`src/rtl/stage_mem.sv`:
```
// MEM stage: MIPS loads/stores over a req/ack data bus with lane steering,
// alignment checks and an ack timeout; registered MEM/WB output with valid/ready.
module stage_mem #(
  parameter int unsigned TIMEOUT_CYCLES = 255
) (
  input  logic        clk,
  input  logic        rst_n,
  input  logic        in_valid,
  output logic        in_ready,
  input  logic [31:0] in_inst,
  input  logic [31:0] in_new_pc,
  input  logic [31:0] in_alu_out,
  input  logic [31:0] in_reg_data_b,
  input  logic        in_cond,
  output logic        out_valid,
  input  logic        out_ready,
  output logic [31:0] out_inst,
  output logic [31:0] out_new_pc,
  output logic [31:0] out_alu_out,
  output logic [31:0] out_load_data,
  output logic        out_cond,
  output logic        out_misalign,
  output logic        out_bus_err,
  output logic        mem_req,
  output logic        mem_we,
  output logic [31:0] mem_addr,
  output logic [3:0]  mem_be,
  output logic [31:0] mem_wdata,
  input  logic [31:0] mem_rdata,
  input  logic        mem_ack
);

  localparam logic [5:0] OpLb  = 6'h20;
  localparam logic [5:0] OpLh  = 6'h21;
  localparam logic [5:0] OpLw  = 6'h23;
  localparam logic [5:0] OpLbu = 6'h24;
  localparam logic [5:0] OpLhu = 6'h25;
  localparam logic [5:0] OpSb  = 6'h28;
  localparam logic [5:0] OpSh  = 6'h29;
  localparam logic [5:0] OpSw  = 6'h2B;

  typedef enum logic [0:0] {StIdle, StWaitAck} state_e;

  state_e      state_q, state_d;
  logic [31:0] cnt_q, cnt_d;
  logic [31:0] lat_inst_q, lat_inst_d, lat_pc_q, lat_pc_d, lat_alu_q, lat_alu_d;
  logic        lat_cond_q, lat_cond_d;

  logic        out_valid_q, out_valid_d, out_cond_q, out_cond_d;
  logic        out_misalign_q, out_misalign_d, out_bus_err_q, out_bus_err_d;
  logic [31:0] out_inst_q, out_inst_d, out_new_pc_q, out_new_pc_d;
  logic [31:0] out_alu_out_q, out_alu_out_d, out_load_data_q, out_load_data_d;
  logic        mem_req_q, mem_req_d, mem_we_q, mem_we_d;
  logic [31:0] mem_addr_q, mem_addr_d, mem_wdata_q, mem_wdata_d;
  logic [3:0]  mem_be_q, mem_be_d;

  logic [5:0]  in_op;
  logic        is_load, is_store, misalign, accept;

  assign in_op = in_inst[31:26];

  always_comb begin
    is_load  = 1'b0;
    is_store = 1'b0;
    misalign = 1'b0;
    case (in_op)
      OpLb, OpLbu: is_load = 1'b1;
      OpLh, OpLhu: begin is_load = 1'b1;  misalign = in_alu_out[0];           end
      OpLw:        begin is_load = 1'b1;  misalign = |in_alu_out[1:0];        end
      OpSb:        is_store = 1'b1;
      OpSh:        begin is_store = 1'b1; misalign = in_alu_out[0];           end
      OpSw:        begin is_store = 1'b1; misalign = |in_alu_out[1:0];        end
      default:     ;
    endcase
  end

  assign in_ready = (state_q == StIdle) && (!out_valid_q || out_ready);
  assign accept   = in_valid && in_ready;

  // Extend the addressed byte/half of the read word; non-loads yield 0.
  function automatic logic [31:0] extract(input logic [5:0] op, input logic [1:0] lane,
                                          input logic [31:0] rdata);
    logic [7:0]  b;
    logic [15:0] h;
    b = rdata[8*lane +: 8];
    h = lane[1] ? rdata[31:16] : rdata[15:0];
    case (op)
      OpLb:    return {{24{b[7]}}, b};
      OpLbu:   return {24'h0, b};
      OpLh:    return {{16{h[15]}}, h};
      OpLhu:   return {16'h0, h};
      OpLw:    return rdata;
      default: return 32'h0;
    endcase
  endfunction

  always_comb begin
    state_d         = state_q;
    cnt_d           = cnt_q;
    lat_inst_d      = lat_inst_q;
    lat_pc_d        = lat_pc_q;
    lat_alu_d       = lat_alu_q;
    lat_cond_d      = lat_cond_q;
    out_valid_d     = out_valid_q;
    out_inst_d      = out_inst_q;
    out_new_pc_d    = out_new_pc_q;
    out_alu_out_d   = out_alu_out_q;
    out_load_data_d = out_load_data_q;
    out_cond_d      = out_cond_q;
    out_misalign_d  = out_misalign_q;
    out_bus_err_d   = out_bus_err_q;
    mem_req_d       = mem_req_q;
    mem_we_d        = mem_we_q;
    mem_addr_d      = mem_addr_q;
    mem_be_d        = mem_be_q;
    mem_wdata_d     = mem_wdata_q;

    unique case (state_q)
      StIdle: begin
        if (out_valid_q && out_ready) out_valid_d = 1'b0;
        if (accept) begin
          if ((is_load || is_store) && !misalign) begin
            state_d     = StWaitAck;
            cnt_d       = 32'h0;
            lat_inst_d  = in_inst;
            lat_pc_d    = in_new_pc;
            lat_alu_d   = in_alu_out;
            lat_cond_d  = in_cond;
            out_valid_d = 1'b0;
            mem_req_d   = 1'b1;
            mem_we_d    = is_store;
            mem_addr_d  = {in_alu_out[31:2], 2'b00};
            mem_be_d    = 4'b0000;
            mem_wdata_d = 32'h0;
            case (in_op)
              OpSw: begin
                mem_be_d    = 4'b1111;
                mem_wdata_d = in_reg_data_b;
              end
              OpSh: begin
                mem_be_d    = in_alu_out[1] ? 4'b1100 : 4'b0011;
                mem_wdata_d = {2{in_reg_data_b[15:0]}};
              end
              OpSb: begin
                mem_be_d    = 4'b0001 << in_alu_out[1:0];
                mem_wdata_d = {4{in_reg_data_b[7:0]}};
              end
              default: ;
            endcase
          end else begin
            out_valid_d     = 1'b1;
            out_inst_d      = in_inst;
            out_new_pc_d    = in_new_pc;
            out_alu_out_d   = in_alu_out;
            out_cond_d      = in_cond;
            out_load_data_d = 32'h0;
            out_misalign_d  = is_load || is_store;
            out_bus_err_d   = 1'b0;
          end
        end
      end
      StWaitAck: begin
        cnt_d = cnt_q + 32'h1;
        if (mem_ack || (TIMEOUT_CYCLES != 0 && cnt_q == TIMEOUT_CYCLES - 1)) begin
          state_d         = StIdle;
          mem_req_d       = 1'b0;
          out_valid_d     = 1'b1;
          out_inst_d      = lat_inst_q;
          out_new_pc_d    = lat_pc_q;
          out_alu_out_d   = lat_alu_q;
          out_cond_d      = lat_cond_q;
          out_misalign_d  = 1'b0;
          out_bus_err_d   = !mem_ack;
          out_load_data_d = mem_ack ? extract(lat_inst_q[31:26], lat_alu_q[1:0], mem_rdata)
                                    : 32'h0;
        end
      end
      default: state_d = StIdle;
    endcase
  end

  always_ff @(posedge clk) begin
    if (!rst_n) begin
      state_q         <= StIdle;
      cnt_q           <= 32'h0;
      lat_inst_q      <= 32'h0;
      lat_pc_q        <= 32'h0;
      lat_alu_q       <= 32'h0;
      lat_cond_q      <= 1'b0;
      out_valid_q     <= 1'b0;
      out_inst_q      <= 32'h0;
      out_new_pc_q    <= 32'h0;
      out_alu_out_q   <= 32'h0;
      out_load_data_q <= 32'h0;
      out_cond_q      <= 1'b0;
      out_misalign_q  <= 1'b0;
      out_bus_err_q   <= 1'b0;
      mem_req_q       <= 1'b0;
      mem_we_q        <= 1'b0;
      mem_addr_q      <= 32'h0;
      mem_be_q        <= 4'h0;
      mem_wdata_q     <= 32'h0;
    end else begin
      state_q         <= state_d;
      cnt_q           <= cnt_d;
      lat_inst_q      <= lat_inst_d;
      lat_pc_q        <= lat_pc_d;
      lat_alu_q       <= lat_alu_d;
      lat_cond_q      <= lat_cond_d;
      out_valid_q     <= out_valid_d;
      out_inst_q      <= out_inst_d;
      out_new_pc_q    <= out_new_pc_d;
      out_alu_out_q   <= out_alu_out_d;
      out_load_data_q <= out_load_data_d;
      out_cond_q      <= out_cond_d;
      out_misalign_q  <= out_misalign_d;
      out_bus_err_q   <= out_bus_err_d;
      mem_req_q       <= mem_req_d;
      mem_we_q        <= mem_we_d;
      mem_addr_q      <= mem_addr_d;
      mem_be_q        <= mem_be_d;
      mem_wdata_q     <= mem_wdata_d;
    end
  end

  assign out_valid     = out_valid_q;
  assign out_inst      = out_inst_q;
  assign out_new_pc    = out_new_pc_q;
  assign out_alu_out   = out_alu_out_q;
  assign out_load_data = out_load_data_q;
  assign out_cond      = out_cond_q;
  assign out_misalign  = out_misalign_q;
  assign out_bus_err   = out_bus_err_q;
  assign mem_req       = mem_req_q;
  assign mem_we        = mem_we_q;
  assign mem_addr      = mem_addr_q;
  assign mem_be        = mem_be_q;
  assign mem_wdata     = mem_wdata_q;

endmodule
```
`config.mk`:
```
export PLATFORM = ihp-sg13g2
export DESIGN_NAME = stage_mem
export DESIGN_NICKNAME = d
export VERILOG_FILES = /design/src/rtl/stage_mem.sv
export SDC_FILE = /design/constraint.sdc
export NUM_CORES = 1
export LEC_CHECK = 0
export BUFFER_PORTS_ARGS = -buffer_cell sg13g2_buf_1
export CAP_MARGIN = 10
export CORE_AREA = 24 24 241 244
export CTS_CLUSTER_SIZE = 7
export DETAILED_ROUTE_END_ITERATION = 8
export DIE_AREA = 0 0 265 268
export GPL_ROUTABILITY_DRIVEN = 1
export PLACE_DENSITY = 0.87
export RECOVER_POWER = 100
export REMOVE_ABC_BUFFERS = 1
export SETUP_SLACK_MARGIN = 0.2
export SYNTH_ARGS = -nofsm -noshare
export SYNTH_HDL_FRONTEND = slang
export SYNTH_SLANG_ARGS = --single-unit
```
`constraint.sdc`:
```
create_clock -name clk -period 3 [get_ports clk]
set_clock_uncertainty 0.05 [all_clocks]
set_input_delay 0.6 -clock clk [delete_from_list [all_inputs] [get_ports clk]]
set_output_delay 0.6 -clock clk [all_outputs]
set_load 0.01 [all_outputs]
```
`ihp-sg13g2_excerpts/config.mk`:
```
# From ihp-sg13g2/config.mk (excerpt)
# A value set with ?= is a default, which the design's own settings replace.
export DONT_USE_CELLS += \
sg13g2_lgcp_1 \
sg13g2_sighold \
sg13g2_slgcp_1 \
sg13g2_dfrbp_2
export MIN_ROUTING_LAYER    ?= Metal2
export MAX_ROUTING_LAYER    ?= Metal5
```
`ihp-sg13g2_excerpts/tech.lef`:
```
# From ihp-sg13g2/lef/sg13g2_tech.lef (excerpt)
LAYER Metal1
  TYPE ROUTING ;
  DIRECTION HORIZONTAL ;
  PITCH 0.42 ;
  WIDTH 0.16 ;
END Metal1
LAYER Metal2
  TYPE ROUTING ;
  DIRECTION VERTICAL ;
  PITCH 0.48 ;
  WIDTH 0.20 ;
END Metal2
LAYER Metal3
  TYPE ROUTING ;
  DIRECTION HORIZONTAL ;
  PITCH 0.42 ;
  WIDTH 0.20 ;
END Metal3
LAYER Metal4
  TYPE ROUTING ;
  DIRECTION VERTICAL ;
  PITCH 0.48 ;
  WIDTH 0.20 ;
END Metal4
LAYER Metal5
  TYPE ROUTING ;
  DIRECTION HORIZONTAL ;
  PITCH 0.42 ;
  WIDTH 0.20 ;
END Metal5
# From ihp-sg13g2/lef/sg13g2_stdcell.lef (excerpt)
SITE CoreSite
  CLASS CORE ;
  SIZE 0.48 BY 3.78 ;
END CoreSite
```
`ihp-sg13g2_excerpts/setRC.tcl`:
```
# From ihp-sg13g2/setRC.tcl (excerpt)
# Resistance in kohm and capacitance in pF, per um of wire. Final timing uses extracted values instead.
set_layer_rc -layer Metal2 -resistance 2.53519E-03 -capacitance 1.69121E-04
set_layer_rc -layer Metal3 -resistance 1.54329E-03 -capacitance 1.82832E-04
set_layer_rc -layer Metal4 -resistance 6.31424E-04 -capacitance 1.66454E-04
set_layer_rc -layer Metal5 -resistance 6.84051E-04 -capacitance 8.57431E-05
set_wire_rc -signal -resistance 2.07259E-03 -capacitance 1.73072E-04
set_wire_rc -clock -resistance 2.48603E-03 -capacitance 1.44812E-04
```
`ihp-sg13g2_excerpts/cells.lib`:
```
/* An excerpt, not the whole library; the values are those that the flow read. Cells: for some kinds
   of gate, the type with the most instances after synthesis (run 1). It also covers part of the
   worst setup path after layout (run 1). Some of that path's arcs have their delay table, in full.
   Where several tables fit an arc's edges, the slowest sets its delay; tables that set no delay on
   this path are left out. Everything else is left out. */
/* ihp-sg13g2/lib/sg13g2_stdcell_typ_1p20V_25C.lib */
library (sg13g2_stdcell_typ_1p20V_25C) {
  delay_model : table_lookup;
  capacitive_load_unit (1,pf);
  leakage_power_unit : "1pW";
  time_unit : "1ns";
  voltage_unit : "1V";
  nom_temperature : 25;
  nom_voltage : 1.2;
  operating_conditions (sg13g2_stdcell_typ_1p20V_25C) {
    process : 1;
    temperature : 25;
    voltage : 1.2;
  }
  lu_table_template (TIMING_DELAY_7x7ds1) {
    variable_1 : input_net_transition;
    variable_2 : total_output_net_capacitance;
  }
  cell (sg13g2_a21oi_1) {
    area : 9.072;
    cell_leakage_power : 114.477;
    pin (Y) {
      direction : "output";
      function : "!((A1*A2)+B1)";
      timing () {
        related_pin : "B1";
        timing_sense : negative_unate;
        timing_type : combinational;
        when : "(A1 * !A2)";
        cell_rise (TIMING_DELAY_7x7ds1) {
          index_1 ("0.0186, 0.0966, 0.174, 0.3294, 0.6408, 1.263, 2.5074");
          index_2 ("0.001, 0.0234, 0.039, 0.0648, 0.108, 0.18, 0.3");
          values ( \
            "0.0442518, 0.177882, 0.26846, 0.41776, 0.667508, 1.08338, 1.7764", \
            "0.0714742, 0.213119, 0.303945, 0.453705, 0.703854, 1.11994, 1.81422", \
            "0.0880628, 0.246723, 0.338496, 0.488213, 0.738568, 1.15557, 1.84807", \
            "0.110441, 0.306734, 0.407092, 0.56081, 0.811394, 1.22783, 1.92065", \
            "0.141166, 0.397947, 0.520893, 0.695059, 0.958079, 1.3774, 2.0701", \
            "0.181362, 0.523613, 0.681658, 0.900786, 1.2082, 1.66193, 2.36418", \
            "0.233712, 0.687653, 0.901985, 1.1898, 1.58521, 2.13159, 2.91669" \
          );
        }
      }
    }
    pin (A1) {
      direction : "input";
      capacitance : 0.00301392;
    }
    pin (A2) {
      direction : "input";
      capacitance : 0.00304949;
    }
    pin (B1) {
      direction : "input";
      capacitance : 0.00287829;
    }
  }
  cell (sg13g2_dfrbpq_1) {
    area : 48.9888;
    cell_leakage_power : 510.516;
    pin (Q) {
      direction : "output";
      function : "IQ";
    }
    pin (CLK) {
      direction : "input";
      capacitance : 0.00276968;
    }
    pin (D) {
      direction : "input";
      capacitance : 0.00141962;
    }
    pin (RESET_B) {
      direction : "input";
      capacitance : 0.00508666;
    }
    ff (IQ,IQN) {
      clear : "RESET_B'";
      clocked_on : "CLK";
      next_state : "D";
    }
  }
  cell (sg13g2_nand2_1) {
    area : 7.2576;
    cell_leakage_power : 81.2456;
    pin (Y) {
      direction : "output";
      function : "!(A*B)";
    }
    pin (A) {
      direction : "input";
      capacitance : 0.00288593;
    }
    pin (B) {
      direction : "input";
      capacitance : 0.00297812;
    }
  }
  cell (sg13g2_nand2b_1) {
    area : 9.072;
    pin (Y) {
      direction : "output";
      function : "!(!A_N*B)";
      timing () {
        related_pin : "B";
        timing_sense : negative_unate;
        timing_type : combinational;
        cell_fall (TIMING_DELAY_7x7ds1) {
          index_1 ("0.0186, 0.0966, 0.174, 0.3294, 0.6408, 1.263, 2.5074");
          index_2 ("0.001, 0.0234, 0.039, 0.0648, 0.108, 0.18, 0.3");
          values ( \
            "0.0378554, 0.132506, 0.196462, 0.302053, 0.478916, 0.773413, 1.26427", \
            "0.0611691, 0.167966, 0.232847, 0.338875, 0.515902, 0.81089, 1.30158", \
            "0.0754259, 0.198831, 0.266945, 0.37446, 0.551809, 0.846785, 1.33795", \
            "0.0940075, 0.24977, 0.326231, 0.441276, 0.622631, 0.918241, 1.40941", \
            "0.118875, 0.329258, 0.423382, 0.556032, 0.754215, 1.0608, 1.55492", \
            "0.15409, 0.447406, 0.570418, 0.737968, 0.97323, 1.31611, 1.83709", \
            "0.205912, 0.609021, 0.783527, 1.00924, 1.31097, 1.72908, 2.32408" \
          );
        }
      }
    }
    pin (A_N) {
      direction : "input";
      capacitance : 0.00224218;
    }
    pin (B) {
      direction : "input";
      capacitance : 0.00302537;
    }
  }
  cell (sg13g2_o21ai_1) {
    area : 9.072;
    pin (Y) {
      direction : "output";
      function : "!((A1+A2)*B1)";
      timing () {
        related_pin : "A2";
        timing_sense : negative_unate;
        timing_type : combinational;
        cell_fall (TIMING_DELAY_7x7ds1) {
          index_1 ("0.0186, 0.0966, 0.174, 0.3294, 0.6408, 1.263, 2.5074");
          index_2 ("0.001, 0.0234, 0.039, 0.0648, 0.108, 0.18, 0.3");
          values ( \
            "0.0393224, 0.133673, 0.19786, 0.304057, 0.481726, 0.777599, 1.27088", \
            "0.0625656, 0.168741, 0.233757, 0.340186, 0.518086, 0.81456, 1.30742", \
            "0.0752713, 0.197652, 0.26575, 0.373535, 0.551716, 0.848064, 1.34173", \
            "0.0903018, 0.244209, 0.320506, 0.435625, 0.617644, 0.914489, 1.40805", \
            "0.105905, 0.314431, 0.408094, 0.540585, 0.739224, 1.04678, 1.54334", \
            "0.119384, 0.412472, 0.536391, 0.703169, 0.938571, 1.28172, 1.80436", \
            "0.127418, 0.532428, 0.707497, 0.935265, 1.23622, 1.65535, 2.25106" \
          );
        }
      }
    }
    pin (A1) {
      direction : "input";
      capacitance : 0.00337155;
    }
    pin (A2) {
      direction : "input";
      capacitance : 0.0033406;
    }
    pin (B1) {
      direction : "input";
      capacitance : 0.00320963;
    }
  }
}
```
Yosys cells after proc, flatten, opt, wreduce, memory -nomap -nowiden
Index checks and enable logic that the tools add are counted.

word-level totals
  logic and storage cells = 114
  bits of input ports = 166
  output and inout bits = 203
  register bits = 330

operators by class
  muxes and demuxes = 52
  equal/unequal tests = 19
  $add $sub $neg = 1
  bitwise logic cells = 1
  shifts and indexed selects = 2
  reductions and logical operators = 20

operators with widths
  cell                                              count
  two-way mux 32 bit                                15
  one-hot mux 32 bit (2 select lines)               5
  one-hot mux 32 bit (5 select lines)               1
  one-hot mux 32 bit (3 select lines)               1
  == test 6 bit (second input constant)             13
  adder 32 x 1 -> 32 bit (second input constant)    1
  == test 32 x 8 -> 1 bit (second input constant)   1
  indexed part select 32 x 6 -> 8 bit               1
  two-way mux 1 bit                                 20
  two-way mux 16 bit                                1
  one-hot mux 1 bit (2 select lines)                7
  one-hot mux 4 bit (3 select lines)                1
  AND reduction 3 bit                               3
  OR reduction 3 bit                                2
  OR reduction 5 bit                                1
  logical AND 1 bit                                 4
  two-way mux 4 bit                                 1
  != test 2 x 1 -> 1 bit (second input constant)    2
  != test 2 bit (second input constant)             2
  AND reduction 2 bit                               2
  OR reduction 2 bit                                2
  << shifter 1 x 2 -> 4 bit (first input constant)  1
  logical NOT 1 bit                                 3
  logical OR 1 bit                                  3
  2 further kinds                                   2

Depth between registers and ports, before layout
Gate-level depths: netlist (run 1).

  depth after elaboration = 8
  mapped depth = 11
  depth with buffers taken out = 6

Least setup slack after synthesis (run 1)
No wires, ideal clock.

  path type = input to register
  start = input port in_inst[27]
  end = register out_load_data_q[10] (netlist: out_load_data[10])
  buffers on the path = 5
  slack = 1,166 ps
  required time = 2,833 ps
  arrival = 1,667 ps
  library setup time = 117 ps
  stages on the path = 11
  path through = buf_2 a21o_1 a221oi_1 buf_2 o21ai_1 o21ai_1 buf_2 and2_1 buf_2 buf_4 a21o_1

between the ends
  longest elaborated chain between the ends = 7
  elaborated cells between the ends (all ways) = 20
  classes of those cells = 9 x eq/ne; 3 x mux; 8 x reduce/logical

ends and longest elaborated chain
  item                                                                            RTL line  RTL
  from (decl)                                                                     10        input logic [31:0] in_inst,
  == test 6 bit                                                                   66        case (in_op)
  OR reduction 3 bit (no line), or another cell as far along                      --
  one-hot mux 1 bit (2 select lines) / two-way mux 1 bit (equally long branches)  66
  logical NOT 1 bit / logical OR 1 bit (equally long branches)                    122       if ((is_load || is_store) && !misalign) begin
  logical AND 1 bit *                                                             122
  != test 2 bit (no line) *                                                       --
  AND reduction 3 bit (no line) *                                                 --
  to (signal assigned)                                                            214       out_load_data_q <= out_load_data_d;
  to (decl)                                                                       52        logic [31:0] out_alu_out_q, out_alu_out_d, out_load_data_q, out_load_data_d;

Every way passes the cells marked *; elsewhere a longest branch is shown, timed or not.
A chain may end at the register's enable or synchronous reset.

Final worst setup path (run 1)
  start = input port in_inst[26]
  end = register out_new_pc_q[19] (netlist: out_new_pc[19])

between the ends
  longest elaborated chain between the ends = 7
  elaborated cells between the ends (all ways) = 20
  classes of those cells = 9 x eq/ne; 3 x mux; 8 x reduce/logical

ends and longest elaborated chain
  item                                                                            RTL line  RTL
  == test 6 bit                                                                   66
  OR reduction 3 bit (no line), or another cell as far along                      --
  one-hot mux 1 bit (2 select lines) / two-way mux 1 bit (equally long branches)  66
  logical NOT 1 bit / logical OR 1 bit (equally long branches)                    122
  logical AND 1 bit *                                                             122
  != test 2 bit (no line) *                                                       --
  AND reduction 3 bit (no line) *                                                 --
  to (signal assigned)                                                            212       out_new_pc_q <= out_new_pc_d;
  to (decl)                                                                       51        logic [31:0] out_inst_q, out_inst_d, out_new_pc_q, out_new_pc_d;

Marks and branches as above.

Cells and area after synthesis (run 1), for the excerpt's cell types
instances and area
  library cell      count  total area (um^2)
  dfrbpq_1          300    14,696.6
  a21oi_1           280    2,540.2
  nand2_1           214    1,553.1
  o21ai_1           125    1,134.0
  nand2b_1          17     154.2
  other types (28)  721    7,345.0
  all cells         1,657  27,423.1

Slew, load and delay along the final worst setup path (run 1)
With extracted wires. A load is pins plus wire; the timer also models wire resistance, so a delay can differ from the table's value at that load.

launch
  path type = input to register
  input arrival = 0.6000 ns

arcs
  library cell  arc    edge in and out  input wire delay (ns)  slew at the input (ns)  output load (pF)  cell delay (ns)
  buf_1         A->X   rise->rise       0.0001                 0.0002                  0.0472            0.1725
  nand2b_1      B->Y   rise->fall       0.0024                 0.1974                  0.0097            0.1279
  a221oi_1      A2->Y  fall->rise       0.0001                 0.0864                  0.0213            0.3270
  o21ai_1       A2->Y  rise->fall       0.0003                 0.3233                  0.0088            0.1432
  o21ai_1       B1->Y  fall->rise       0.0001                 0.0962                  0.0214            0.1380
  buf_1         A->X   rise->rise       0.0004                 0.2390                  0.0420            0.2350
  buf_1         A->X   rise->rise       0.0012                 0.1771                  0.0227            0.1693
  buf_1         A->X   rise->rise       0.0000                 0.1005                  0.0325            0.1755
  buf_1         A->X   rise->rise       0.0004                 0.1382                  0.0383            0.2023
  o21ai_1       A1->Y  rise->fall       0.0001                 0.1615                  0.0104            0.1350
  a21oi_1       B1->Y  fall->rise       0.0002                 0.0912                  0.0054            0.0974

at the end point
  arrival = 2.5286 ns
  required time = 3.1342 ns
  slack = 0.6056 ns

==> results of run 1 <==
[layout make-up]
class,count,area [um2]
tie,302,2192
clock buffer,57,2390
fill,2027,12210
inverter,115,626.0
timing repair buffer,548,3979
multi-input combinational,1070,10650
clock inverter,1,5.443
sequential,300,14700
[how the worst min path moves through the flow]
stage                         start               to  slack (ns)  depth (start not counted)
global placement       out_inst[15]     out_inst[15]        0.22                          2
detailed placement   out_new_pc[26]   out_new_pc[26]        0.23                          2
CTS                  out_new_pc[26]   out_new_pc[26]        0.24                          2
finish              out_alu_out[19]  out_alu_out[19]        0.24                          2
floorplan            lat_inst_q[30]   lat_inst_q[30]        0.22                          1
global route        out_alu_out[21]  out_alu_out[21]        0.25                          2
[cell usage after synthesis, drive strengths merged]
cell,instances,share of area
buf,170,0.052
or2,2,0.00066
and3,6,0.0028
a22oi,40,0.016
xor2,2,0.0011
nand3,30,0.0099
nand2,214,0.057
nor2,86,0.023
a21oi,281,0.093
nor3,40,0.013
nand2b,17,0.0056
tielo,1,0.00026
and4,6,0.0032
tiehi,1,0.00026
dfrbpq,300,0.54
mux4,1,0.0014
a21o,44,0.020
nor4,10,0.0056
and2,19,0.0063
nor2b,6,0.0020
inv,115,0.023
mux2,115,0.076
nand4,18,0.0071
nand3b,5,0.0023
a221oi,3,0.0016
o21ai,125,0.041
[flip-flops by register name, indices dropped and copies added (netlist names), 4 cells and up]
register       cells
out_inst          32
mem_be             4
out_new_pc        32
out_alu_out       32
lat_pc_q          32
out_load_data     32
lat_alu_q         31
mem_wdata         32
lat_inst_q        32
cnt_q             32
[power breakdown]
part	internal (mW)	total, mW	switching (mW)
Sequential	5.60	5.66	0.0519
Combinational	0.220	0.640	0.420
Clock	2.53	3.78	1.25
[cells by family (layout without fill, tap and decap cells)]
kind of cell / count (synthesis) / after routing
other: 2 / 302
AO/OA/AOI/OAI: 493 / 493
flip-flops: 300 / 300
AND/OR/NAND/NOR: 459 / 459
buffers and inverters: 285 / 721
multiplexers: 116 / 116
XOR/XNOR: 2 / 2
[per-layer routing]
metal	wire length, um	GRT usage
Metal2	35240	0.3130
Metal3	29870	0.1891
Metal4	3490	0.002463
Metal5	22	0
[worst reg2reg max path, stage delays in order, from the launching register on]
cell and delay, ns:
dfrbpq_1 0.23, nor4_1 0.26, nand4_1 0.16, nor4_1 0.29, o21ai_1 0.23, buf_1 0.20, buf_1 0.15, buf_1 0.15
buf_1 0.18, o21ai_1 0.17, a21oi_1 0.07
==> summary.txt, run 1 <==
Clocking
  • Clock Latency Late Sink: 0.32 ns
  • Total of cells resized after clock tree synthesis: 0
  • Clock sink count: 300
  • Num CTS Buffers: 52
  • Setup bufs post-CTS: 0
  • Hold buffer count at cts: 0
  • CTS H-Tree Depth: 3
  • Max Buffers Root-to-Sink: 3
  • CTS tree: built
  • CTS root buffer: buf_8
  • Worst-path clk slew: 0.02 ns

Finish
  • Non-filler cells in the finished layout: 2393
  • Final Net Count: 2555
  • Most frequent cells in the layout: buf_1 (547), dfrbpq_1 (300), tiehi (300)
  • Share of layout cells above drive strength 1: 0.02633
  • Final instance area: 34540 um2
  • Area growth, synth to finish: 25.93%
  • Antenna Cells: 0
  • Most common cell after layout, fill and taps aside: buf_1
  • Post-layout util: 0.7388

Floorplan
  • DIE WIDTH: 265 um
  • Starting Density: 0.5867
  • Die area: 71020 um2
  • # IOs: 369
  • Area of the core: 46750 um2
  • DIE HEIGHT: 268 um
  • # rows: 57
  • Tapcells: 0

Setup path
  • Top Family by Delay on Critical Path: buffers and inverters
  • CP Depth: 11
  • CP Capture Type: flop
  • Critical Path Start: in_inst[26]
  • Worst r2r src: cnt_q[24]
  • CP Class: in -> reg
  • Arr. time, crit path: 2.53 ns
  • CP Buf/Inv Count: 5
  • Crit path cell chain: buf_1 > nand2b_1 > a221oi_1 > o21ai_1 > o21ai_1 > buf_1 > buf_1 > buf_1 > buf_1 > o21ai_1 > a21oi_1
  • FF-to-FF setup slack: 0.73 ns
  • CP most frequent cell: buf_1
  • Slowest stage delay, CP: 0.33 ns
  • Startpoint types: primary input
  • R2R Path End: out_new_pc[19]
  • CP max-delay cell: a221oi_1
  • CP Capture Point: out_new_pc[19]
  • Critical Path RT: 3.13 ns
  • Worst-path fanout max: 8
  • Worst Reg-to-Reg Cells: 10

Drt
  • Starting DRT DRC Count: 895
  • Vias per cell: 5.874
  • # DRC: 0
  • DR pass1 iterations: 5
  • DRT Wirelength: 68620 um
  • Routed length per instance: 28.68 um
  • Antenna Nets Post-Route: 0
  • Vias: 14.06k

Placement
  • Placed cells: 2335
  • Gpl congestion: 0.6006
  • DP HPWL: 55280 um
  • Cell Area, Placed: 32200 um2
  • IO buf count: 366
  • Dpl ws: 0.4713 ns

Logic synthesis
  • Simple-gate share of the synthesized area: 0.1381
  • Largest family of logic cells by synthesized area: compound AO/OA/AOI/OAI gates
  • Post-synthesis xor/xnor area fraction: 0.001059
  • Post-synthesis compound-gate area fraction: 0.1723
  • Unique cell type count in the Yosys netlist: 33
  • Cells after Synth: 1657
  • Mapped Avg Cell Area: 16.55 um2
  • Yosys reg bits: 300
  • Mux cell area share after synthesis: 0.07754
  • Sequential-to-total area share from yosys stat: 0.5359
  • Synth warnings: 1
  • Mapped cell area: 27420 um2

Timing
  • Max-fanout violation count: 0
  • Setup TNS Final: 0 ns
  • Setup ws final: 0.6056 ns
  • Final count of hold timing violations: 0
  • RSZ-0062 raised after global routing: false
  • Slew margin rel.: 0.8317
  • Final setup vio count: 0
  • Fmax: 0.4176 GHz
  • Max-slew violations: 0
  • Final hold slack: 0.2360 ns
  • Tcrit/Tclk final: 0.7981
  • Worst Max-Slew Pin Slew: 0.4219 ns
  • Period minus WS final: 2.394 ns

Run status
  • Status: complete, no violations

Pwr
  • Max IR drop VDD: 8630 uV
  • Pwr/cell area: 291.7 nW/um2
  • Overall Power: 10.08 mW
  • Leak: 974.6 nW

Global route
  • Largest net degree at the start of global routing: 9
  • First-pass GRT wire length: 102400 um
  • Initial antenna violation count: 0
  • Total grt overflow: 0
  • Total GRT Usage: 0.1231
  • Number of global-route vias before repair: 13.80k

Min path
  • Class of the worst hold path: reg -> reg

Run
  • Number of maximum-capacitance violations: 0
Power figures use the tool's default switching activity.
==> inputs of run 2 (changes only) <==
--- a/config.mk
+++ b/config.mk
@@ -7,12 +7,12 @@
 export LEC_CHECK = 0
 export BUFFER_PORTS_ARGS = -buffer_cell sg13g2_buf_1
 export CAP_MARGIN = 10
-export CORE_AREA = 24 24 241 244
+export CORE_AREA = 24 24 249 252
 export CTS_CLUSTER_SIZE = 7
 export DETAILED_ROUTE_END_ITERATION = 8
-export DIE_AREA = 0 0 265 268
+export DIE_AREA = 0 0 273 276
 export GPL_ROUTABILITY_DRIVEN = 1
-export PLACE_DENSITY = 0.87
+export PLACE_DENSITY = 0.81
 export RECOVER_POWER = 100
 export REMOVE_ABC_BUFFERS = 1
 export SETUP_SLACK_MARGIN = 0.2
==> constraint.sdc (replaced) <==
create_clock -name clk -period 2.32 [get_ports clk]
set_clock_uncertainty 0.05 [all_clocks]
set_input_delay 0.464 -clock clk [delete_from_list [all_inputs] [get_ports clk]]
set_output_delay 0.464 -clock clk [all_outputs]
set_load 0.01 [all_outputs]
==> run 2 against run 1 <==
Compared with the run above: sequential power is 29% higher; critical path type is now reg -> reg; worst setup slack worse by 0.35 ns; largest cell class unchanged; combinational power grew 30%; power grew 29%; highest routed layer unchanged.
==> summary.txt, run 2 (synthesis gave the netlist of run 1 again) <==
Timing
  • Max-fanout violation count: 0 (unchanged)
  • Slew margin rel.: 0.7280 (-0.1037)
  • Final hold slack: 0.2317 ns (-0.004319 ns)
  • Fmax: 0.4842 GHz
  • RSZ-0062 raised after global routing: false
  • Period minus WS final: 2.065 ns
  • Worst Max-Slew Pin Slew: 0.6819 ns (+0.2600 ns)
  • Final count of hold timing violations: 0 (unchanged)
  • Max-slew violations: 0 (unchanged)
  • Final setup vio count: 0 (unchanged)
  • Tcrit/Tclk final: 0.8902

Placement
  • DP HPWL: 54130 um (-2.1%)
  • IO buf count: 366 (unchanged)
  • Gpl congestion: 0.5996 (-0.17%)

Finish
  • Most common cell after layout, fill and taps aside: buf_1
  • Most frequent cells in the layout: buf_1 (564), dfrbpq_1 (300), tiehi (300)
  • Final Net Count: 2580 (+0.98%)
  • Antenna Cells: 0 (unchanged)
  • Area growth, synth to finish: 26.72%
  • Share of layout cells above drive strength 1: 0.02854 (+0.002209)
  • Post-layout util: 0.6936 (-0.04517)

Drt
  • Metal4 wire length: 2694 um (-23%)
  • Routed length per instance: 27.59 um (-3.8%)
  • DR pass1 iterations: 5 (unchanged)
  • Wl on Metal2: 34780 um (-1.3%)
  • Vias per cell: 5.707 (-2.8%)
  • Starting DRT DRC Count: 707 (-21%)
  • DRT Wirelength: 66710 um (-2.8%)
  • # DRC: 0 (unchanged)
  • Antenna Nets Post-Route: 0 (unchanged)
  • WL Metal3: 29210 um (-2.2%)
  • Vias: 13.80k (-1.8%)

Global route
  • Initial antenna violation count: 0 (unchanged)
  • First-pass GRT wire length: 98890 um (-3.4%)
  • Total grt overflow: 0 (unchanged)
  • Number of global-route vias before repair: 13.80k (-0.022%)
  • Largest net degree at the start of global routing: 9 (unchanged)
  • Total GRT Usage: 0.1121 (-0.01104)

Setup path
  • Startpoint types: flop
  • CP Capture Type: flop
  • CP Class: reg -> reg
  • Worst-path fanout max: 8 (unchanged)
  • Arr. time, crit path: 2.21 ns (-0.32 ns)
  • Critical Path RT: 2.46 ns (-0.67 ns)

Floorplan
  • # rows: 59 (+3.5%)
  • Starting Density: 0.5474 (-0.03926)
  • DIE WIDTH: 273 um (+3.0%)
  • # IOs: 369 (unchanged)
  • DIE HEIGHT: 276 um (+3.0%)
  • Area of the core: 50100 um2 (+7.2%)
  • Tapcells: 0 (unchanged)
  • Die area: 75350 um2 (+6.1%)

Clocking
  • CTS tree: built
  • CTS H-Tree Depth: 3 (unchanged)
  • Num CTS Buffers: 52 (unchanged)
  • Clock sink count: 300 (unchanged)
  • Setup bufs post-CTS: 0 (unchanged)
  • Max Buffers Root-to-Sink: 3 (unchanged)
  • Total of cells resized after clock tree synthesis: 0 (unchanged)
  • Clock Latency Late Sink: 0.32 ns (about the same)
  • Worst-path clk slew: 0.03 ns (about the same)
  • Hold buffer count at cts: 0 (unchanged)
  • CTS root buffer: buf_8

Pwr
  • NetSw: 2.214 mW (+29%)
  • Clock power frac: 0.375 (about the same)
  • Leak: 1165 nW (+20%)
  • Combinational Power Share: 0.064 (about the same)
  • Power Internal: 10.82 mW (+29%)
  • Switching Share: 0.1699 (-0.0008231)
  • Sequential share of power: 0.561 (about the same)
  • Overall Power: 13.03 mW (+29%)
  • Pwr/cell area: 375.0 nW/um2 (+29%)
  • Max IR drop VDD: 6186 uV (-28%)

Run
  • Number of maximum-capacitance violations: 0 (unchanged)

Run status
  • Status: complete, no violations

Min path
  • Class of the worst hold path: reg -> reg
-- run 2: cell count changes in the layout (fill, tap and decap cells not counted) --
cell / before / now
nor4_1: 8 / 10
buf_8: 9 / 11
buf_4: 0 / 2
buf_2: 1 / 5
nor4_2: 2 / 0
buf_1: 547 / 564
-- run 2: layout make-up --
| cell class | instances | area (um2) |
|---|---|---|
| fillers | 2322 | 15350 |
| flip-flops and latches | 300 | 14700 |
| multi-input cells | 1070 | 10630 |
| repair buffers | 573 | 4215 |
| clock buffers | 57 | 2390 |
| tie cells | 302 | 2192 |
| inverters | 115 | 626.0 |
| clock inverters | 1 | 5.443 |
-- run 2: per-stage QoR --
step / instance area (um2) / setup slack (ns) / TNS [ns] / instances
floorplan: 28180 / -5.610 / -1101.83 / 1787
global placement: 32450 / 0.1699 / 0 / 2360
detailed placement: 32450 / 0.1485 / 0 / 2360
CTS: 34850 / 0.4337 / 0 / 2418
global route: 34750 / 0.1780 / 0 / 2418
finish: 34750 / 0.2547 / 0 / 2418
-- run 2: critical path, stage by stage (launching register included) --
cell and delay [ns]:
dfrbpq_1 0.24, nor4_1 0.23, nand4_1 0.17, nor4_1 0.32, o21ai_1 0.15, buf_1 0.21, buf_8 0.14, buf_1 0.09
buf_1 0.12, o21ai_1 0.14, a21oi_1 0.06
-- run 2: power groups by stage --
| stage | Clock [mW] | Combinational (mW) | Sequential [mW] |
|---|---|---|---|
| after floorplan | 0 | 0.415 | 7.40 |
| after global placement | 0 | 0.796 | 7.36 |
| after detailed placement | 0 | 0.817 | 7.37 |
| after CTS | 4.91 | 0.826 | 7.31 |
| after global routing | 5.10 | 0.924 | 7.32 |
| final | 4.89 | 0.829 | 7.31 |
-- run 2: path summary, 6_finish.rpt --
path | to | slack (ns) | depth (start not counted) | startpoint
worst max-delay path | out_new_pc[24] | 0.25 | 10 | cnt_q[0]
worst min-delay path | out_alu_out[17] | 0.23 | 2 | out_alu_out[17]
worst max register to register | out_new_pc[24] | 0.25 | 10 | cnt_q[0]
worst min register to register | out_alu_out[17] | 0.23 | 2 | out_alu_out[17]
-- run 2: metal layers --
layer | track usage | vias up | share of wire
Metal2 | 0.2805 | 6344 | 0.52
Metal1 | - | 7072 | -
Metal3 | 0.1745 | 380 | 0.44
Metal4 | 0.003505 | 4 | 0.040
Metal5 | 0 | - | 0.00042
==> inputs of run 3 (changes only) <==
--- a/config.mk
+++ b/config.mk
@@ -5,14 +5,15 @@
 export SDC_FILE = /design/constraint.sdc
 export NUM_CORES = 1
 export LEC_CHECK = 0
+export ABC_AREA = 1
 export BUFFER_PORTS_ARGS = -buffer_cell sg13g2_buf_1
 export CAP_MARGIN = 10
-export CORE_AREA = 24 24 249 252
+export CORE_AREA = 24 24 247 250
 export CTS_CLUSTER_SIZE = 7
 export DETAILED_ROUTE_END_ITERATION = 8
-export DIE_AREA = 0 0 273 276
+export DIE_AREA = 0 0 271 274
 export GPL_ROUTABILITY_DRIVEN = 1
-export PLACE_DENSITY = 0.81
+export PLACE_DENSITY = 0.82
 export RECOVER_POWER = 100
 export REMOVE_ABC_BUFFERS = 1
 export SETUP_SLACK_MARGIN = 0.2
==> run 3 against run 2 <==
Compared with the run above: synthesized cell count is 8.7% higher; critical path depth is 6 higher; largest cell class unchanged; critical endpoint unchanged; sequential power is 0.7% higher; highest routed layer unchanged; sequential share of layout area is 0.33 points higher; hold slack better by 0.0043 ns; maximum frequency is 0.85% higher; power is 0.59% higher; final cell count is 6.5% higher.
==> summary.txt, run 3 <==
Floorplan
  • Area of the core: 49670 um2 (-0.85%)
  • DIE WIDTH: 271 um (-0.73%)
  • Tapcells: 0 (unchanged)
  • DIE HEIGHT: 274 um (-0.72%)
  • # rows: 59 (unchanged)
  • Starting Density: 0.5424 (-0.004961)
  • Die area: 74250 um2 (-1.5%)
  • # IOs: 369 (unchanged)

Pwr
  • Sequential share of power: 0.562 (about the same)
  • Switching Share: 0.1716 (+0.001761)
  • Pwr/cell area: 380.2 nW/um2 (+1.4%)
  • Power Internal: 10.86 mW (+0.38%)
  • Leak: 1131 nW (-3.0%)
  • Max IR drop VDD: 8852 uV (+43%)
  • Combinational Power Share: 0.069 (+0.005)
  • Clock power frac: 0.370 (-0.005)
  • NetSw: 2.250 mW (+1.6%)

Logic synthesis
  • Main synth FF type: dfrbpq_1
  • Cells after Synth: 1801 (+8.7%)
  • Leading area contributor after synthesis: dfrbpq_1
  • Mapped cell area: 26940 um2 (-1.8%)
  • Most frequent cells after synthesis: a21oi_1 (304), dfrbpq_1 (300), o21ai_1 (255)
  • Mapped Avg Cell Area: 14.96 um2 (-9.6%)
  • Synth warnings: 1 (unchanged)
  • Yosys reg bits: 300 (unchanged)
  • Yosys top cell area share: 0.5455 (+0.009563)
  • Largest cells by area after synthesis: dfrbpq_1 (55%), a21oi_1 (10%), o21ai_1 (8.6%), nand2_1 (6.6%), nor2_1 (6.3%)
  • Sequential-to-total area share from yosys stat: 0.5455 (+0.009563)
  • Most frequent cell after synthesis: a21oi_1
  • Unique cell type count in the Yosys netlist: 27 (-18%)

Drt
  • Starting DRT DRC Count: 830 (+17%)
  • Routed length per instance: 25.29 um (-8.3%)
  • # DRC: 0 (unchanged)
  • Antenna Nets Post-Route: 0 (unchanged)
  • Vias per cell: 5.592 (-2.0%)
  • DR pass1 iterations: 5 (unchanged)
  • Vias: 14.40k (+4.3%)
  • DRT Wirelength: 65110 um (-2.4%)

Min path
  • WHS Endpoint: lat_inst_q[22]
  • Class of the worst hold path: reg -> reg
  • Worst Hold Launch: lat_inst_q[22]
  • Hold Path Depth: 2 (unchanged)

Placement
  • DP HPWL: 53470 um (-1.2%)
  • Dpl ws: -0.2750 ns (-0.4235 ns)
  • Cell Area, Placed: 32160 um2 (-0.91%)
  • IO buf count: 366 (unchanged)
  • Gpl congestion: 0.5955 (-0.68%)

Setup path
  • CP Class: in -> reg
  • Slowest stage delay, CP: 0.22 ns (-0.10 ns)
  • CP Capture Type: flop
  • Worst r2r src: cnt_q[0]
  • R2R Path End: cnt_q[20]
  • Critical Path RT: 2.47 ns (about the same)
  • FF-to-FF setup slack: 0.31 ns (+0.06 ns)
  • Startpoint types: primary input
  • Arr. time, crit path: 2.20 ns (about the same)
  • Worst Reg-to-Reg Cells: 12 (+2)
  • Worst-path fanout max: 8 (unchanged)
  • CP max-delay cell: buf_1
  • CP most frequent cell: nor2_1
  • Crit path cell chain: buf_1 > inv_1 > nor2_1 > nand2_1 > nor2_1 > nor2_1 > o21ai_1 > and2_1 > o21ai_1 > nand2_1 > buf_1 > buf_1 > buf_1 > nor2_1 > a21oi_1 > nor2_1

Timing
  • Tcrit/Tclk final: 0.8827 (-0.007544)
  • Final hold slack: 0.2360 ns (+0.004324 ns)
  • Fmax: 0.4883 GHz (+0.85%)
  • Period minus WS final: 2.048 ns (-0.01750 ns)
  • Final count of hold timing violations: 0 (unchanged)
  • Setup ws final: 0.2722 ns (+0.01750 ns)
  • Max-fanout violation count: 0 (unchanged)
  • Final setup vio count: 0 (unchanged)
  • Max-slew violations: 0 (unchanged)
  • Slew margin rel.: 0.8640 (+0.1359)
  • Worst Max-Slew Pin Slew: 0.3411 ns (-0.3409 ns)
  • RSZ-0062 raised after global routing: false

Finish
  • Most frequent cells in the layout: buf_1 (575), a21oi_1 (304), dfrbpq_1 (300), tiehi (300), o21ai_1 (255)
  • Area of the multi-input gates: 10080 um2 (-5.2%)
  • Antenna Cells: 0 (unchanged)
  • Share of layout cells above drive strength 1: 0.03146 (+0.002920)
  • Final Net Count: 2737 (+6.1%)
  • Register area: 14700 um2 (unchanged)
  • Filler cell count: 2403 (+3.5%)
  • Final instance area: 34480 um2 (-0.78%)
  • Area growth, synth to finish: 27.97%
  • Most common cell after layout, fill and taps aside: buf_1

Global route
  • Total grt overflow: 0 (unchanged)
  • Total GRT Usage: 0.1121 (about the same)
  • Number of global-route vias before repair: 14.17k (+2.7%)
  • First-pass GRT wire length: 98850 um (about the same)
  • Initial antenna violation count: 0 (unchanged)
  • Largest net degree at the start of global routing: 9 (unchanged)

Clocking
  • Clock Latency Late Sink: 0.32 ns (about the same)
  • Hold buffer count at cts: 0 (unchanged)
  • Num CTS Buffers: 52 (unchanged)
  • Setup bufs post-CTS: 0 (unchanged)
  • CTS H-Tree Depth: 3 (unchanged)
  • Worst-path clk slew: 0.03 ns (about the same)
  • Clock sink count: 300 (unchanged)
  • CTS root buffer: buf_8
  • Max Buffers Root-to-Sink: 3 (unchanged)
  • CTS tree: built

Run
  • Number of maximum-capacitance violations: 0 (unchanged)

Run status
  • Status: complete, no violations
run 3: worst max-delay path by stage:
stage / from / to / cells after the start
2_1_floorplan: state_q / cnt_q[2] / 8
3_3_place_gp: in_inst[31] / cnt_q[11] / 13
5_1_grt: in_inst[26] / out_new_pc[24] / 16
3_5_place_dp: in_inst[31] / out_new_pc[22] / 17
4_1_cts: in_inst[31] / out_new_pc[22] / 17
6_report: in_inst[26] / out_new_pc[24] / 16
run 3: cells by family (layout without fill, tap and decap cells):
logic type | after synthesis | in the layout | synth area share
and+or+nand+nor | 553 | 553 | 0.1564
buffers and inverters | 323 | 797 | 0.08048
muxes | 6 | 6 | 0.004041
AOI/OAI and AO/OA | 617 | 617 | 0.2130
other | 2 | 302 | 0.0005388
DFF | 300 | 300 | 0.5455
run 3: per-layer routing:
layer | vias to the layer above | track usage | wire [um]
Metal1 | 7419 | - | -
Metal2 | 6530 | 0.2819 | 33960
Metal3 | 447 | 0.1708 | 27810
Metal4 | 3 | 0.006807 | 3302
Metal5 | - | 0 | 46
run 3: final cells by class:
| class | instances | share of cell area |
|---|---|---|
| Sequential cell | 300 | 0.4262 |
| Multi-Input combinational cell | 1176 | 0.2922 |
| Timing Repair Buffer | 584 | 0.1240 |
| Clock buffer | 57 | 0.06930 |
| Tie cell | 302 | 0.06357 |
| Inverter | 155 | 0.02452 |
| Clock inverter | 1 | 0.0001579 |
run 3: power groups by stage:
stage | clock network, mW | registers [mW] | logic [mW]
after CTS | 4.88 | 7.36 | 0.902
after global placement | 0 | 7.41 | 0.858
after detailed placement | 0 | 7.42 | 0.893
final | 4.85 | 7.36 | 0.900
after floorplan | 0 | 7.45 | 0.481
after global routing | 5.07 | 7.37 | 1.02
run 3: what timing repair did:
action | in CTS | in global routing
pin swaps | 0 | 1
resized for setup | 2 | 8
setup endpoints to repair | 13 | 26
endpoints found under the hold margin | 0 | 0
cloned | 0 | 0
run 3: per-stage QoR:
stage / instances / utilization / power [mW] / setup TNS (ns)
6_report: 2575 / 0.6941 / 13.11 / 0
5_1_grt: 2575 / 0.6941 / 13.46 / 0
4_1_cts: 2575 / 0.6957 / 13.14 / 0
3_5_place_dp: 2517 / 0.6474 / 8.309 / -3.627
3_3_place_gp: 2514 / 0.6470 / 8.267 / 0
2_1_floorplan: 1933 / - / 7.929 / -1197.18
run 3: critical path: cells and delay by family:
family	cells	cell delay [ns]
AND/OR/NAND/NOR	8	0.69
AO/OA/AOI/OAI	3	0.23
buffers and inverters	5	0.80
